The PDK used here is IHP SG13G2 with a modified .lib file: the timing, capacitance and power values were changed, while the .lef, .gds and wire RC files are unchanged. All results below are for the modified .lib, and differ from what the original PDK gives.

<file path="src/rtl/yl3_rx_decoder.sv">
// Receive-side decoder for the YL-3 dual-595 serial link: oversamples DIO/SCK/RCK,
// rebuilds {pos, seg} words and maintains the segment and ASCII display images.
module yl3_rx_decoder #(
  parameter int unsigned SYNC_STAGES = 2
) (
  input  logic        CLK,
  input  logic        nRST,
  input  logic        DIO,
  input  logic        SCK,
  input  logic        RCK,
  output logic [63:0] SEG_ARRAY,
  output logic [63:0] CHR_ARRAY,
  output logic [15:0] WORD,
  output logic        FRAME_VALID,
  output logic        FRAME_ERR,
  output logic        SCAN_DONE,
  output logic [15:0] FRAME_CNT
);

  localparam int unsigned WORD_W = 16;
  localparam int unsigned CNT_W  = 5;
  localparam int unsigned DIGITS = 8;
  localparam int unsigned SEG_W  = 8;
  localparam logic [CNT_W-1:0] CNT_MAX  = '1;
  localparam logic [CNT_W-1:0] CNT_WORD = CNT_W'(WORD_W);
  localparam logic [SEG_W-1:0] ASCII_SP = 8'h20;

  logic [SYNC_STAGES-1:0] dio_sync;
  logic [SYNC_STAGES-1:0] sck_sync;
  logic [SYNC_STAGES-1:0] rck_sync;
  logic                   sck_prev;
  logic                   rck_prev;
  logic [WORD_W-1:0]      shift_reg;
  logic [CNT_W-1:0]       bit_cnt;
  logic [DIGITS-1:0]      mask;

  logic              dio_bit_c;
  logic              sck_rise_c;
  logic              rck_rise_c;
  logic              pos_onehot_c;
  logic              accept_c;
  logic              reject_c;
  logic              scan_c;
  logic [DIGITS-1:0] pos_c;
  logic [DIGITS-1:0] mask_next_c;
  logic [SEG_W-1:0]  seg_c;
  logic [SEG_W-1:0]  chr_c;

  // Active-low .GFEDCBA pattern back to the character it displays.
  function automatic logic [SEG_W-1:0] seg_to_ascii(input logic [SEG_W-1:0] seg);
    case (seg)
      8'hC0:   return 8'h30;
      8'hF9:   return 8'h31;
      8'hA4:   return 8'h32;
      8'hB0:   return 8'h33;
      8'h99:   return 8'h34;
      8'h92:   return 8'h35;
      8'h82:   return 8'h36;
      8'hF8:   return 8'h37;
      8'h80:   return 8'h38;
      8'h98:   return 8'h39;
      8'h88:   return 8'h41;
      8'h83:   return 8'h62;
      8'hC6:   return 8'h43;
      8'hA1:   return 8'h64;
      8'h86:   return 8'h45;
      8'h8E:   return 8'h46;
      8'hFF:   return 8'h20;
      8'h7F:   return 8'h2E;
      default: return 8'h3F;
    endcase
  endfunction

  // Edge detection and frame evaluation on the pre-shift register contents.
  always_comb begin
    dio_bit_c    = dio_sync[SYNC_STAGES-1];
    sck_rise_c   = sck_sync[SYNC_STAGES-1] & ~sck_prev;
    rck_rise_c   = rck_sync[SYNC_STAGES-1] & ~rck_prev;
    pos_c        = shift_reg[WORD_W-1:SEG_W];
    seg_c        = shift_reg[SEG_W-1:0];
    chr_c        = seg_to_ascii(seg_c);
    pos_onehot_c = (pos_c != '0) && ((pos_c & (pos_c - DIGITS'(1))) == '0);
    accept_c     = rck_rise_c && (bit_cnt == CNT_WORD) && pos_onehot_c;
    reject_c     = rck_rise_c && !accept_c;
    mask_next_c  = mask | pos_c;
    scan_c       = accept_c && (mask_next_c == '1);
  end

  // Synchronizers plus one edge-detect flop; DIO shares the same depth as SCK.
  always_ff @(posedge CLK) begin
    if (!nRST) begin
      dio_sync <= '0;
      sck_sync <= '0;
      rck_sync <= '0;
      sck_prev <= 1'b0;
      rck_prev <= 1'b0;
    end else begin
      dio_sync <= {dio_sync[SYNC_STAGES-2:0], DIO};
      sck_sync <= {sck_sync[SYNC_STAGES-2:0], SCK};
      rck_sync <= {rck_sync[SYNC_STAGES-2:0], RCK};
      sck_prev <= sck_sync[SYNC_STAGES-1];
      rck_prev <= rck_sync[SYNC_STAGES-1];
    end
  end

  always_ff @(posedge CLK) begin
    if (!nRST) begin
      shift_reg   <= '0;
      bit_cnt     <= '0;
      mask        <= '0;
      SEG_ARRAY   <= '1;
      CHR_ARRAY   <= {DIGITS{ASCII_SP}};
      WORD        <= '1;
      FRAME_CNT   <= '0;
      FRAME_VALID <= 1'b0;
      FRAME_ERR   <= 1'b0;
      SCAN_DONE   <= 1'b0;
    end else begin
      if (sck_rise_c) shift_reg <= {shift_reg[WORD_W-2:0], dio_bit_c};

      // A latch restarts the count; a coincident shift becomes bit 1 of the next word.
      if (rck_rise_c)                          bit_cnt <= sck_rise_c ? CNT_W'(1) : '0;
      else if (sck_rise_c && bit_cnt != CNT_MAX) bit_cnt <= bit_cnt + CNT_W'(1);

      FRAME_VALID <= accept_c;
      FRAME_ERR   <= reject_c;
      SCAN_DONE   <= scan_c;

      if (accept_c) begin
        for (int unsigned i = 0; i < DIGITS; i++) begin
          if (pos_c[i]) begin
            SEG_ARRAY[SEG_W*(DIGITS-1-i) +: SEG_W] <= seg_c;
            CHR_ARRAY[SEG_W*(DIGITS-1-i) +: SEG_W] <= chr_c;
          end
        end
        WORD      <= shift_reg;
        FRAME_CNT <= FRAME_CNT + 16'd1;
        mask      <= scan_c ? '0 : mask_next_c;
      end
    end
  end

endmodule
</file>
<file path="config.mk">
export PLATFORM = ihp-sg13g2
export DESIGN_NAME = yl3_rx_decoder
export DESIGN_NICKNAME = d
export VERILOG_FILES = /design/src/rtl/yl3_rx_decoder.sv
export SDC_FILE = /design/constraint.sdc
export NUM_CORES = 1
export LEC_CHECK = 0
export BUFFER_PORTS_ARGS = -buffer_cell sg13g2_buf_1
export CORE_ASPECT_RATIO = 0.7
export CORE_MARGIN = 25
export CORE_UTILIZATION = 55
export CTS_BUF_LIST = sg13g2_buf_4
export DETAILED_ROUTE_END_ITERATION = 8
export HOLD_SLACK_MARGIN = 0.02
export LIB_FILES = /design/modified/sg13g2_stdcell_typ_1p20V_25C.lib
export PLACE_DENSITY = 0.8
export SKIP_CTS_REPAIR_TIMING = 1
export SKIP_LAST_GASP = 1
export SYNTH_ARGS = -nofsm -noshare
export SYNTH_HDL_FRONTEND = slang
export SYNTH_SLANG_ARGS = --single-unit
</file>
<file path="constraint.sdc">
create_clock -name CLK -period 1.55 [get_ports CLK]
set_clock_uncertainty 0.1 [all_clocks]
set_input_delay 0.0775 -clock CLK [delete_from_list [all_inputs] [get_ports CLK]]
set_output_delay 0.0775 -clock CLK [all_outputs]
set_load 0.05 [all_outputs]
</file>
<file path="ihp-sg13g2_excerpts/config.mk">
# Excerpt of ihp-sg13g2/config.mk
# The design's config.mk overrides what is set with ?=.
export DONT_USE_CELLS += \
sg13g2_lgcp_1 \
sg13g2_sighold \
sg13g2_slgcp_1 \
sg13g2_dfrbp_2
export MIN_ROUTING_LAYER    ?= Metal2
export MAX_ROUTING_LAYER    ?= Metal5
</file>
<file path="ihp-sg13g2_excerpts/tech.lef">
# Excerpt of ihp-sg13g2/lef/sg13g2_tech.lef
LAYER Metal2
  TYPE ROUTING ;
  DIRECTION VERTICAL ;
  PITCH 0.48 ;
  WIDTH 0.20 ;
END Metal2
LAYER Metal3
  TYPE ROUTING ;
  DIRECTION HORIZONTAL ;
  PITCH 0.42 ;
  WIDTH 0.20 ;
END Metal3
LAYER Metal4
  TYPE ROUTING ;
  DIRECTION VERTICAL ;
  PITCH 0.48 ;
  WIDTH 0.20 ;
END Metal4
LAYER Metal5
  TYPE ROUTING ;
  DIRECTION HORIZONTAL ;
  PITCH 0.42 ;
  WIDTH 0.20 ;
END Metal5
# Excerpt of ihp-sg13g2/lef/sg13g2_stdcell.lef
SITE CoreSite
  CLASS CORE ;
  SIZE 0.48 BY 3.78 ;
END CoreSite
</file>
<file path="ihp-sg13g2_excerpts/setRC.tcl">
# Excerpt of ihp-sg13g2/setRC.tcl
# Resistance in kohm and capacitance in pF, per um of wire. Final timing uses extracted values instead.
set_layer_rc -layer Metal2 -resistance 2.53519E-03 -capacitance 1.69121E-04
set_layer_rc -layer Metal3 -resistance 1.54329E-03 -capacitance 1.82832E-04
set_layer_rc -layer Metal4 -resistance 6.31424E-04 -capacitance 1.66454E-04
set_layer_rc -layer Metal5 -resistance 6.84051E-04 -capacitance 8.57431E-05
set_wire_rc -signal -resistance 2.07259E-03 -capacitance 1.73072E-04
set_wire_rc -clock -resistance 2.48603E-03 -capacitance 1.44812E-04
</file>
<file path="ihp-sg13g2_excerpts/modified/cells.lib">
/* modified .lib (not the original values) */
/* An excerpt, not the whole library; the values are the modified ones that the flow read. Cells:
   for some kinds of gate, the type with the most total area after synthesis of the first run. It
   also covers part of the worst setup path after layout of the first run. Some of that path's arcs
   have their delay table, with only the index points near the path's slews and loads. Further
   tables are examples, with their first few index points only. Everything else is left out. */
/* /design/modified/sg13g2_stdcell_typ_1p20V_25C.lib (modified) */
library (sg13g2_stdcell_typ_1p20V_25C) {
  delay_model : table_lookup;
  capacitive_load_unit (1,pf);
  leakage_power_unit : "1pW";
  time_unit : "1ns";
  voltage_unit : "1V";
  nom_voltage : 1.2;
  power_lut_template (POWER_7x7ds1) {
    variable_1 : input_transition_time;
    variable_2 : total_output_net_capacitance;
  }
  lu_table_template (TIMING_DELAY_7x7ds1) {
    variable_1 : input_net_transition;
    variable_2 : total_output_net_capacitance;
  }
  power_lut_template (passive_POWER_7x1ds1) {
    variable_1 : input_transition_time;
  }
  cell (sg13g2_a21oi_1) {
    area : 9.072;
    cell_leakage_power : 61.8176;
    pin (Y) {
      direction : "output";
      function : "!((A1*A2)+B1)";
      timing () {
        related_pin : "A2";
        timing_sense : negative_unate;
        timing_type : combinational;
        cell_fall (TIMING_DELAY_7x7ds1) {
          index_1 ("0.0186, 0.0966, 0.174");
          index_2 ("0.001, 0.0234");
          values ( \
            "0.0411028, 0.129948", \
            "0.0681737, 0.165048", \
            "0.0859685, 0.195448" \
          );
        }
      }
      internal_power () {
        related_pin : "B1";
        rise_power (POWER_7x7ds1) {
          index_1 ("0.0186, 0.0966");
          index_2 ("0.001, 0.0234");
          values ( \
            "0.00213864, 0.00256534", \
            "0.00208195, 0.00232801" \
          );
        }
      }
    }
    pin (A1) {
      direction : "input";
      capacitance : 0.002381;
    }
    pin (A2) {
      direction : "input";
      capacitance : 0.0024091;
    }
    pin (B1) {
      direction : "input";
      capacitance : 0.00227385;
    }
  }
  cell (sg13g2_and2_1) {
    area : 9.072;
    cell_leakage_power : 86.6943;
    pin (X) {
      direction : "output";
      function : "(A*B)";
    }
    pin (A) {
      direction : "input";
      capacitance : 0.00254256;
    }
    pin (B) {
      direction : "input";
      capacitance : 0.00253612;
    }
  }
  cell (sg13g2_and3_1) {
    area : 12.7008;
    pin (X) {
      direction : "output";
      function : "(A*B*C)";
      timing () {
        related_pin : "C";
        timing_sense : positive_unate;
        timing_type : combinational;
        cell_fall (TIMING_DELAY_7x7ds1) {
          index_1 ("0.0966, 0.174, 0.3294");
          index_2 ("0.001, 0.0234, 0.039, 0.0648");
          values ( \
            "0.0839264, 0.13026, 0.157947, 0.203075", \
            "0.104264, 0.151669, 0.17942, 0.224603", \
            "0.134125, 0.184087, 0.21185, 0.25703" \
          );
        }
      }
    }
    pin (A) {
      direction : "input";
      capacitance : 0.00253572;
    }
    pin (B) {
      direction : "input";
      capacitance : 0.00251441;
    }
    pin (C) {
      direction : "input";
      capacitance : 0.00252248;
    }
  }
  cell (sg13g2_buf_1) {
    area : 7.2576;
    cell_leakage_power : 66.1902;
    pin (X) {
      direction : "output";
      function : "A";
    }
    pin (A) {
      direction : "input";
      capacitance : 0.00196915;
    }
  }
  cell (sg13g2_buf_2) {
    area : 9.072;
    pin (X) {
      direction : "output";
      function : "A";
      timing () {
        related_pin : "A";
        timing_sense : positive_unate;
        timing_type : combinational;
        cell_fall (TIMING_DELAY_7x7ds1) {
          index_1 ("0.0186, 0.0966");
          index_2 ("0.001, 0.0468, 0.078");
          values ( \
            "0.0476172, 0.095603, 0.123011", \
            "0.0759164, 0.124916, 0.15239" \
          );
        }
      }
    }
    pin (A) {
      direction : "input";
      capacitance : 0.00227876;
    }
  }
  cell (sg13g2_dfrbpq_1) {
    area : 48.9888;
    cell_leakage_power : 357.361;
    pin (Q) {
      direction : "output";
      function : "IQ";
      timing () {
        related_pin : "CLK";
        timing_sense : non_unate;
        timing_type : rising_edge;
        cell_fall (TIMING_DELAY_7x7ds1) {
          index_1 ("0.0186, 0.0966");
          index_2 ("0.001, 0.0234, 0.039");
          values ( \
            "0.0987424, 0.133836, 0.155988", \
            "0.122812, 0.157986, 0.180226" \
          );
        }
      }
    }
    pin (CLK) {
      direction : "input";
      capacitance : 0.00290816;
      internal_power () {
        rise_power (passive_POWER_7x1ds1) {
          index_1 ("0.0186, 0.0966");
          values ( \
            "0.00983165, 0.00948784" \
          );
        }
      }
    }
    pin (D) {
      direction : "input";
      capacitance : 0.0014906;
    }
    pin (RESET_B) {
      direction : "input";
      capacitance : 0.00534099;
    }
    ff (IQ,IQN) {
      clear : "RESET_B'";
      clocked_on : "CLK";
      next_state : "D";
    }
  }
  cell (sg13g2_inv_1) {
    area : 5.4432;
    cell_leakage_power : 44.1022;
    pin (Y) {
      direction : "output";
      function : "!(A)";
      timing () {
        related_pin : "A";
        timing_sense : negative_unate;
        timing_type : combinational;
        cell_rise (TIMING_DELAY_7x7ds1) {
          index_1 ("0.0186, 0.0966, 0.174");
          index_2 ("0.001, 0.0234, 0.039");
          values ( \
            "0.0178913, 0.0738603, 0.111479", \
            "0.0346551, 0.11082, 0.149938", \
            "0.0430296, 0.140096, 0.183776" \
          );
        }
      }
    }
    pin (A) {
      direction : "input";
      capacitance : 0.00226529;
    }
  }
  cell (sg13g2_mux2_1) {
    area : 18.144;
    cell_leakage_power : 169.974;
    pin (X) {
      direction : "output";
      function : "(!S*A0)+(S*A1)";
      timing () {
        related_pin : "A0";
        timing_sense : positive_unate;
        timing_type : combinational;
        cell_rise (TIMING_DELAY_7x7ds1) {
          index_1 ("0.0186, 0.0966");
          index_2 ("0.001, 0.0234");
          values ( \
            "0.0489904, 0.092782", \
            "0.0710123, 0.11501" \
          );
        }
      }
    }
    pin (A0) {
      direction : "input";
      capacitance : 0.00255811;
    }
    pin (A1) {
      direction : "input";
      capacitance : 0.00265384;
    }
    pin (S) {
      direction : "input";
      capacitance : 0.00464629;
    }
  }
  cell (sg13g2_nand2_1) {
    area : 7.2576;
    cell_leakage_power : 71.4961;
    pin (Y) {
      direction : "output";
      function : "!(A*B)";
      internal_power () {
        related_pin : "B";
        rise_power (POWER_7x7ds1) {
          index_1 ("0.0186, 0.0966");
          index_2 ("0.001, 0.0234, 0.039");
          values ( \
            "0.00184142, 0.0019807, 0.0019574", \
            "0.00169741, 0.0018522, 0.0018571" \
          );
        }
      }
    }
    pin (A) {
      direction : "input";
      capacitance : 0.00285707;
    }
    pin (B) {
      direction : "input";
      capacitance : 0.00294834;
    }
  }
  cell (sg13g2_nand4_1) {
    area : 10.8864;
    pin (Y) {
      direction : "output";
      function : "!(A*B*C*D)";
      timing () {
        related_pin : "C";
        timing_sense : negative_unate;
        timing_type : combinational;
        cell_fall (TIMING_DELAY_7x7ds1) {
          index_1 ("0.0186, 0.0966, 0.174");
          index_2 ("0.001, 0.0234, 0.039");
          values ( \
            "0.0498895, 0.161982, 0.239161", \
            "0.0660492, 0.180874, 0.258316", \
            "0.0773407, 0.197297, 0.275176" \
          );
        }
      }
    }
    pin (A) {
      direction : "input";
      capacitance : 0.00284232;
    }
    pin (B) {
      direction : "input";
      capacitance : 0.00298024;
    }
    pin (C) {
      direction : "input";
      capacitance : 0.00299878;
    }
    pin (D) {
      direction : "input";
      capacitance : 0.00296935;
    }
  }
  cell (sg13g2_nor2_1) {
    area : 7.2576;
    cell_leakage_power : 71.3142;
    pin (Y) {
      direction : "output";
      function : "!(A+B)";
    }
    pin (A) {
      direction : "input";
      capacitance : 0.00322312;
    }
    pin (B) {
      direction : "input";
      capacitance : 0.0030942;
    }
  }
  cell (sg13g2_nor3_2) {
    area : 16.3296;
    pin (Y) {
      direction : "output";
      function : "!(A+B+C)";
      timing () {
        related_pin : "A";
        timing_sense : negative_unate;
        timing_type : combinational;
        cell_rise (TIMING_DELAY_7x7ds1) {
          index_1 ("0.0186, 0.0966");
          index_2 ("0.001, 0.0468");
          values ( \
            "0.0600455, 0.236081", \
            "0.0816057, 0.259609" \
          );
        }
      }
    }
    pin (A) {
      direction : "input";
      capacitance : 0.00610527;
    }
    pin (B) {
      direction : "input";
      capacitance : 0.00609691;
    }
    pin (C) {
      direction : "input";
      capacitance : 0.00590616;
    }
  }
  cell (sg13g2_o21ai_1) {
    area : 9.072;
    cell_leakage_power : 94.98;
    pin (Y) {
      direction : "output";
      function : "!((A1+A2)*B1)";
      timing () {
        related_pin : "A1";
        timing_sense : negative_unate;
        timing_type : combinational;
        cell_rise (TIMING_DELAY_7x7ds1) {
          index_1 ("0.0186, 0.0966");
          index_2 ("0.001, 0.0234, 0.039");
          values ( \
            "0.0394365, 0.13194, 0.195281", \
            "0.0562555, 0.151059, 0.214566" \
          );
        }
      }
    }
    pin (A1) {
      direction : "input";
      capacitance : 0.00310183;
    }
    pin (A2) {
      direction : "input";
      capacitance : 0.00307335;
    }
    pin (B1) {
      direction : "input";
      capacitance : 0.00295286;
    }
  }
  cell (sg13g2_or3_1) {
    area : 12.7008;
    cell_leakage_power : 85.3461;
    pin (X) {
      direction : "output";
      function : "(A+B+C)";
      timing () {
        related_pin : "A";
        timing_sense : positive_unate;
        timing_type : combinational;
        cell_rise (TIMING_DELAY_7x7ds1) {
          index_1 ("0.0186, 0.0966");
          index_2 ("0.001, 0.0234, 0.039");
          values ( \
            "0.0393794, 0.0806402, 0.107303", \
            "0.0643196, 0.105821, 0.13246" \
          );
        }
      }
    }
    pin (A) {
      direction : "input";
      capacitance : 0.00199756;
    }
    pin (B) {
      direction : "input";
      capacitance : 0.00194628;
    }
    pin (C) {
      direction : "input";
      capacitance : 0.00185037;
    }
  }
  cell (sg13g2_tiehi) {
    area : 7.2576;
    cell_leakage_power : 60.3887;
    pin (L_HI) {
      direction : "output";
      function : "1";
    }
  }
  cell (sg13g2_xnor2_1) {
    area : 14.5152;
    cell_leakage_power : 155.814;
    pin (Y) {
      direction : "output";
      function : "!(A^B)";
      timing () {
        related_pin : "A";
        timing_sense : non_unate;
        timing_type : combinational;
        cell_rise (TIMING_DELAY_7x7ds1) {
          index_1 ("0.0186, 0.0966");
          index_2 ("0.001, 0.0234, 0.039");
          values ( \
            "0.042429, 0.145404, 0.215551", \
            "0.0639115, 0.170495, 0.240926" \
          );
        }
      }
    }
    pin (A) {
      direction : "input";
      capacitance : 0.00483474;
    }
    pin (B) {
      direction : "input";
      capacitance : 0.00437595;
    }
  }
}
</file>
Results with the modified .lib:
[The excerpt's cells in the synthesized netlist of the first run]
Cells by type
  dfrbpq_1: count 192, area 9405.8 µm²
  nand2_1: count 208, area 1509.6 µm²
  a21oi_1: count 76, area 689.5 µm²
  o21ai_1: count 65, area 589.7 µm²
  buf_1: count 50, area 362.9 µm²
  and2_1: count 36, area 326.6 µm²
  buf_2: count 35, area 317.5 µm²
  nor2_1: count 37, area 268.5 µm²
  or3_1: count 13, area 165.1 µm²
  nand4_1: count 14, area 152.4 µm²
  inv_1: count 27, area 147.0 µm²
  mux2_1: count 6, area 108.9 µm²
  xnor2_1: count 6, area 87.1 µm²
  nor3_2: count 3, area 49.0 µm²
  and3_1: count 2, area 25.4 µm²
  tiehi: count 1, area 7.3 µm²
  types not in the excerpt (26): count 209, area 2398.5 µm²
  all cells: count 980, area 16610.7 µm²

[Cell delays on the worst setup path of the routed design of the first run]
With extracted wires. A load is pins plus wire; the timer also models wire resistance, so a delay can differ from the table's value at that load.
Start of the path
  kind: register to register
  launch clock arrival: 0.2883 ns
Arcs
  dfrbpq_1: pins CLK->Q, edge in and out rise->fall, input wire delay 0.0000 ns, input transition 0.0341 ns, load 0.0312 pF, arc delay 0.1494 ns, arrival at the output 0.4377 ns
  nor3_2: pins A->Y, edge in and out fall->rise, input wire delay 0.0004 ns, input transition 0.0647 ns, load 0.0078 pF, arc delay 0.0992 ns, arrival at the output 0.5374 ns
  nand4_1: pins C->Y, edge in and out rise->fall, input wire delay 0.0000 ns, input transition 0.0742 ns, load 0.0140 pF, arc delay 0.1275 ns, arrival at the output 0.6649 ns
  and3_1: pins C->X, edge in and out fall->fall, input wire delay 0.0001 ns, input transition 0.1166 ns, load 0.0261 pF, arc delay 0.1404 ns, arrival at the output 0.8054 ns
  buf_2: pins A->X, edge in and out fall->fall, input wire delay 0.0002 ns, input transition 0.0694 ns, load 0.0352 pF, arc delay 0.1020 ns, arrival at the output 0.9077 ns
  nor3_1: pins A->Y, edge in and out fall->rise, input wire delay 0.0005 ns, input transition 0.0519 ns, load 0.0339 pF, arc delay 0.3256 ns, arrival at the output 1.2338 ns
  buf_2: pins A->X, edge in and out rise->rise, input wire delay 0.0005 ns, input transition 0.3812 ns, load 0.0288 pF, arc delay 0.1623 ns, arrival at the output 1.3966 ns
  and2_1: pins A->X, edge in and out rise->rise, input wire delay 0.0005 ns, input transition 0.0601 ns, load 0.0042 pF, arc delay 0.0729 ns, arrival at the output 1.4700 ns
  a21oi_1: pins A2->Y, edge in and out rise->fall, input wire delay 0.0000 ns, input transition 0.0262 ns, load 0.0027 pF, arc delay 0.0504 ns, arrival at the output 1.5205 ns
End of the path
  arrival: 1.5205 ns
  data required time: 1.6695 ns
  path slack: 0.1490 ns

Results with the modified .lib:
==> results.ini, run 1 <==
[grt]
grtUsagemetal4 = 0.001025
grt_pass1_vias = 7845
grt_max_degree = 17
antenna_found_initial = 0
grt_pass1_wl_mm = 56.13
busiest_layer = Metal2
overflow = 0
grtUsageTotal = 0.09619
metal2_usage = 0.2307
grt_use_metal3 = 0.1576

[floorplan]
num_rows = 38
die-width_um = 257.7
start_util = 0.5590
coreArea_um2 = 29720
die_height_um = 195.4
die_area_um2 = 50360
tapCellCount = 0
ios = 168

[layout]
drive_gt1_frac = 0.05328
regArea_um2 = 9406
syn_to_final_growth_pct = 17.97
utilization = 0.6594
n_fill_cell = 1500
regMostFlops = SEG_ARRAY
reg_top3 = SEG_ARRAY: 64 flops, CHR_ARRAY: 56 flops
diodes = 0
fin_nets = 1396
multi_input_area_um2 = 5899
largest_reg_flops = 64

[synthesis]
yosysMostFrequentCell = nand2_1
synth_ff_type = dfrbpq_1
ys.warnings.count = 1
ys_top_cells_by_count = nand2_1 (208), dfrbpq_1 (192), nand3_1 (90)
seq_area_frac_synth = 0.5663
yosysTopAreaCell = dfrbpq_1
synth_area_leaders = dfrbpq_1 (57%), nand2_1 (9.1%), nand3_1 (4.9%)
ys_types = 42
netlist_area_um2 = 16610
syn_inst = 980
synth_area_per_cell_um2 = 16.95
yosysTopAreaCellShare = 0.5663
synth-seq-cells = 192

[worst_setup_path]
critPathLaunchType = flop
critPathArrivalTime_ns = 1.52
crit_type = reg2reg
worst-path-max-fanout = 8
worstPathRequired_ns = 1.67
cp-end-kind = flop

[clock_network]
cts_made_buffers = 49
tritoncts = built
clk_latency_ns = 0.30
clockRootBuffer = buf_4
h-tree-depth = 5
cts_sinks = 192
path_clk_slew_ns = 0.04
clk_path_buf_depth = 3

[timing]
setup_tns_ns = 0
final_hold_viol_count = 0
worst_pin_slew_ns = 0.3812
fin_crit_ns = 1.401
worst_slew_margin_rel = 0.8480
rsz0062_at_grt = no
finalMaxSlewViolations = 0
fmax_mhz = 713.8
min_period_over_period = 0.9039
drv_fanout = 1
setup_violations = 0

[drt]
drt_iter0_markers = 455
drc = 0
avgRoutedWirePerCell_um = 26.75
wirelength_mm = 37.16
viasPerCell = 5.626
via_count = 7814
first_pass_iters = 4
postRouteAntennaNets = 0

[flow_run]
cap_violations = 0

[place]
io_buffers = 159
place_congestion = 0.5617
hpwlAfterDp_mm = 29.25

[pwr]
switching_share = 0.1613
comb_power_share = 0.020
peakVddDrop_mv = 15.06
powerDensity_nw_per_um2 = 422.8
pwr-share-seq = 0.686
internal_power_uw = 6948
finalPower_uw = 8284
p_switching_uw = 1336
leakagePower_uw = 0.6706
clockPowerShare = 0.294

[status]
violations = fanout limit
status = complete, but fails checks

[worst_hold_path]
hold_class = reg2reg

-- cells by family after synthesis --
| kind of cell | count (synthesis) | share of synthesized area |
|---|---|---|
| AOI/OAI and AO/OA | 157 | 0.08978 |
| and+or+nand+nor | 481 | 0.2497 |
| buffers and inverters | 132 | 0.07777 |
| xor gates and xnor gates | 9 | 0.007865 |
| muxes | 7 | 0.007755 |
| DFF | 192 | 0.5663 |
| other | 2 | 0.0008738 |
-- cell usage in the layout, fill, tap and decap left out, drive strengths merged, types with 20 or more instances in the layout --
master  count
buf       312
nand2     215
dfrbpq    192
tiehi     192
nand3      90
a21oi      81
o21ai      65
nor2       38
and2       36
inv        27
nor3       20
-- worst max-delay path: stages, from the launching register on --
cell	delay (ns)
dfrbpq_1	0.15
nor3_2	0.10
nand4_1	0.13
and3_1	0.14
buf_2	0.10
nor3_1	0.33
buf_2	0.16
and2_1	0.07
a21oi_1	0.05
-- power groups by stage --
| stage | Clock, µW | Combinational [µW] | Sequential (µW) |
|---|---|---|---|
| global placement | 0 | 148 | 5740 |
| global route | 2670 | 189 | 5670 |
| CTS | 2440 | 149 | 5680 |
| finish | 2440 | 168 | 5680 |
| detailed placement | 0 | 149 | 5740 |
| floorplan | 0 | 125 | 5740 |
-- metal layers --
layer	vias to the layer above	routed length [µm]
Metal1	4021	-
Metal3	222	16820
Metal4	6	1139
Metal5	-	258
Metal2	3565	18940
-- stage by stage --
| stage | hold slack (ns) | setup slack (ns) | std cells | area, µm² |
|---|---|---|---|---|
| after global placement | 0.06615 | 0.2357 | 1336 | 18820 |
| after CTS | -0.2229 | 0.1953 | 1385 | 19530 |
| after global routing | 0.05112 | 0.06323 | 1389 | 19600 |
| after floorplan | 0.04293 | 0.4643 | 1178 | 18050 |
| final | 0.07218 | 0.1490 | 1389 | 19600 |
| after detailed placement | 0.06748 | 0.1893 | 1336 | 18820 |
-- final cells by class --
cell class / instances / share of cell area
clock buffer: 49 / 0.03630
inverter: 27 / 0.007500
multi-input combinational: 654 / 0.3010
sequential: 192 / 0.4800
tie: 200 / 0.07407
timing repair buffer: 267 / 0.1011
-- worst paths after layout --
check	startpoint	endpoint	slack [ns]	cells after the start
hold / removal	sck_sync[0]	sck_sync[1]	0.07	1
setup reg to reg	shift_reg[8]	CHR_ARRAY[33]	0.15	8
setup / recovery	shift_reg[8]	CHR_ARRAY[33]	0.15	8
hold reg to reg	sck_sync[0]	sck_sync[1]	0.07	1
(Power assumes the default switching activity.)
==> run 2: changes to the inputs <==
Settings changed: GPL_ROUTABILITY_DRIVEN from default to 0, SETUP_SLACK_MARGIN from default to 0.2, TNS_END_PERCENT from default to 5.
Results with the modified .lib:
==> run 2 against run 1 <==
Compared with the run above: the flow still finishes with violations (fanout limit); routed wire length barely moved; setup slack improved by 0.087 ns; combinational power hardly changed; die area did not move; via count increased by 0.24%; cell count is 0.29% higher; design area up 0.29%; flip-flop and latch count unchanged; critical path depth is 1 higher; worst hold slack about the same; critical path type unchanged; largest power group unchanged.
==> results.ini, run 2 (same netlist as run 1, synthesis figures left out) <==
[worst_setup_path]
cp-end-kind = flop
critPathLaunchType = flop
r2r-end = SEG_ARRAY[7]
crit_type = reg2reg
worstReg2RegStart = shift_reg[8]
critPathArrivalTime_ns = 1.43
worst-path-max-fanout = 8
r2r_cells = 9
worstPathRequired_ns = 1.67
r2r_slack_ns = 0.24

[drt]
first_pass_iters = 4
drc = 0
avgRoutedWirePerCell_um = 26.68
wirelength_mm = 37.17
viasPerCell = 5.623
via_count = 7833
postRouteAntennaNets = 0
drt_iter0_markers = 451

[grt]
grt_pass1_wl_mm = 56.13
antenna_found_initial = 0
grtUsageTotal = 0.09619
grt_max_degree = 17
grt_pass1_vias = 7845
overflow = 0

[status]
violations = fanout limit
status = complete, but fails checks

[pwr]
comb_power_share = 0.020
peakVddDrop_mv = 15.14
internal_power_uw = 6948
pwr-share-seq = 0.686
switching_share = 0.1607
powerDensity_nw_per_um2 = 421.3
clockPowerShare = 0.294
p_switching_uw = 1331
leakagePower_uw = 0.6684

[timing]
rsz0062_at_grt = yes
fin_crit_ns = 1.314
finalMaxSlewViolations = 0
worst_pin_slew_ns = 0.3060
setup_violations = 0
min_period_over_period = 0.8475
worst_slew_margin_rel = 0.8780
final_hold_viol_count = 0
finalWorstSetupSlack_ns = 0.2365
drv_fanout = 1
whs_ns = 0.07218
setup_tns_ns = 0
fmax_mhz = 761.3

[place]
hpwlAfterDp_mm = 29.25
io_buffers = 159
placed_cells = 1336
dp_worst_setup_slack_ns = 0.1893

[floorplan]
tapCellCount = 0
die-width_um = 257.7
die_area_um2 = 50360
coreArea_um2 = 29720
ios = 168
num_rows = 38
start_util = 0.5590
die_height_um = 195.4

[flow_run]
cap_violations = 0

[clock_network]
clk_latency_ns = 0.29
h-tree-depth = 5
path_clk_slew_ns = 0.03
clk_path_buf_depth = 3
tritoncts = built
cts_made_buffers = 49
cts_sinks = 192
clockRootBuffer = buf_4

[layout]
regMostFlops = SEG_ARRAY
syn_to_final_growth_pct = 18.31
utilization = 0.6613
largest_reg_flops = 64
drive_gt1_frac = 0.05815
reg_top3 = SEG_ARRAY: 64 flops, CHR_ARRAY: 56 flops
mostFrequentLayoutCells = buf_1 (258), nand2_1 (208), dfrbpq_1 (192), tiehi (192), nand3_1 (90)
layout_commonest_cell = buf_1
fin_cells = 1393
fin_nets = 1400
diodes = 0

[worst_hold_path]
min_to = sck_sync[1]
hold_class = reg2reg
min_path_cells = 1
min-delay-start = sck_sync[0]

## run 2: cell count changes in the layout (fill, tap and decap cells not counted), sizes merged
| cell | change |
|---|---|
| buf | +4 |
## run 2: routing by layer
layer	share of wire	track usage	vias up	wire, µm
Metal2	0.51	0.2307	3561	18850
Metal3	0.45	0.1576	238	16750
Metal5	0.0079	0.002207	-	294
Metal4	0.034	0.001025	9	1277
Metal1	-	-	4025	-
## run 2: worst max path at each step
stage / start / to / slack, ns / cells past startpoint
detailed placement: shift_reg[8] / CHR_ARRAY[33] / 0.19 / 8
global route: shift_reg[8] / CHR_ARRAY[56] / 0.14 / 9
floorplan: shift_reg[8] / SEG_ARRAY[41] / 0.46 / 10
CTS: shift_reg[8] / CHR_ARRAY[33] / 0.20 / 8
global placement: shift_reg[8] / CHR_ARRAY[33] / 0.24 / 8
finish: shift_reg[8] / SEG_ARRAY[7] / 0.24 / 9
## run 2: worst max-delay path, cell delays in order (launching register included)
cell      delay, ns
dfrbpq_1       0.15
nor3_2         0.10
nand4_1        0.13
and3_1         0.14
buf_1          0.09
nor3_1         0.09
buf_1          0.17
buf_1          0.18
nand2_1        0.07
nand3_1        0.03
## run 2: layout make-up
cell class | count | area (µm²)
Clock buffer | 49 | 711.2
Fill cell | 1492 | 10060
Sequential cell | 192 | 9406
Tie cell | 200 | 1452
Timing Repair Buffer | 271 | 2019
Inverter | 27 | 147.0
Multi-Input combinational cell | 654 | 5917
## run 2: through the flow
stage / power (µW) / area, µm²
after floorplan: 5860 / 18050
after global placement: 5884 / 18820
after detailed placement: 5885 / 18820
after CTS: 8273 / 19530
after global routing: 8534 / 19650
final: 8279 / 19650
## run 2: power groups by stage
stage               Clock [µW]  Sequential [µW]  Combinational [µW]
global route              2670             5670                 189
global placement             0             5740                 148
finish                    2430             5680                 168
detailed placement           0             5740                 149
floorplan                    0             5740                 125
CTS                       2440             5680                 149
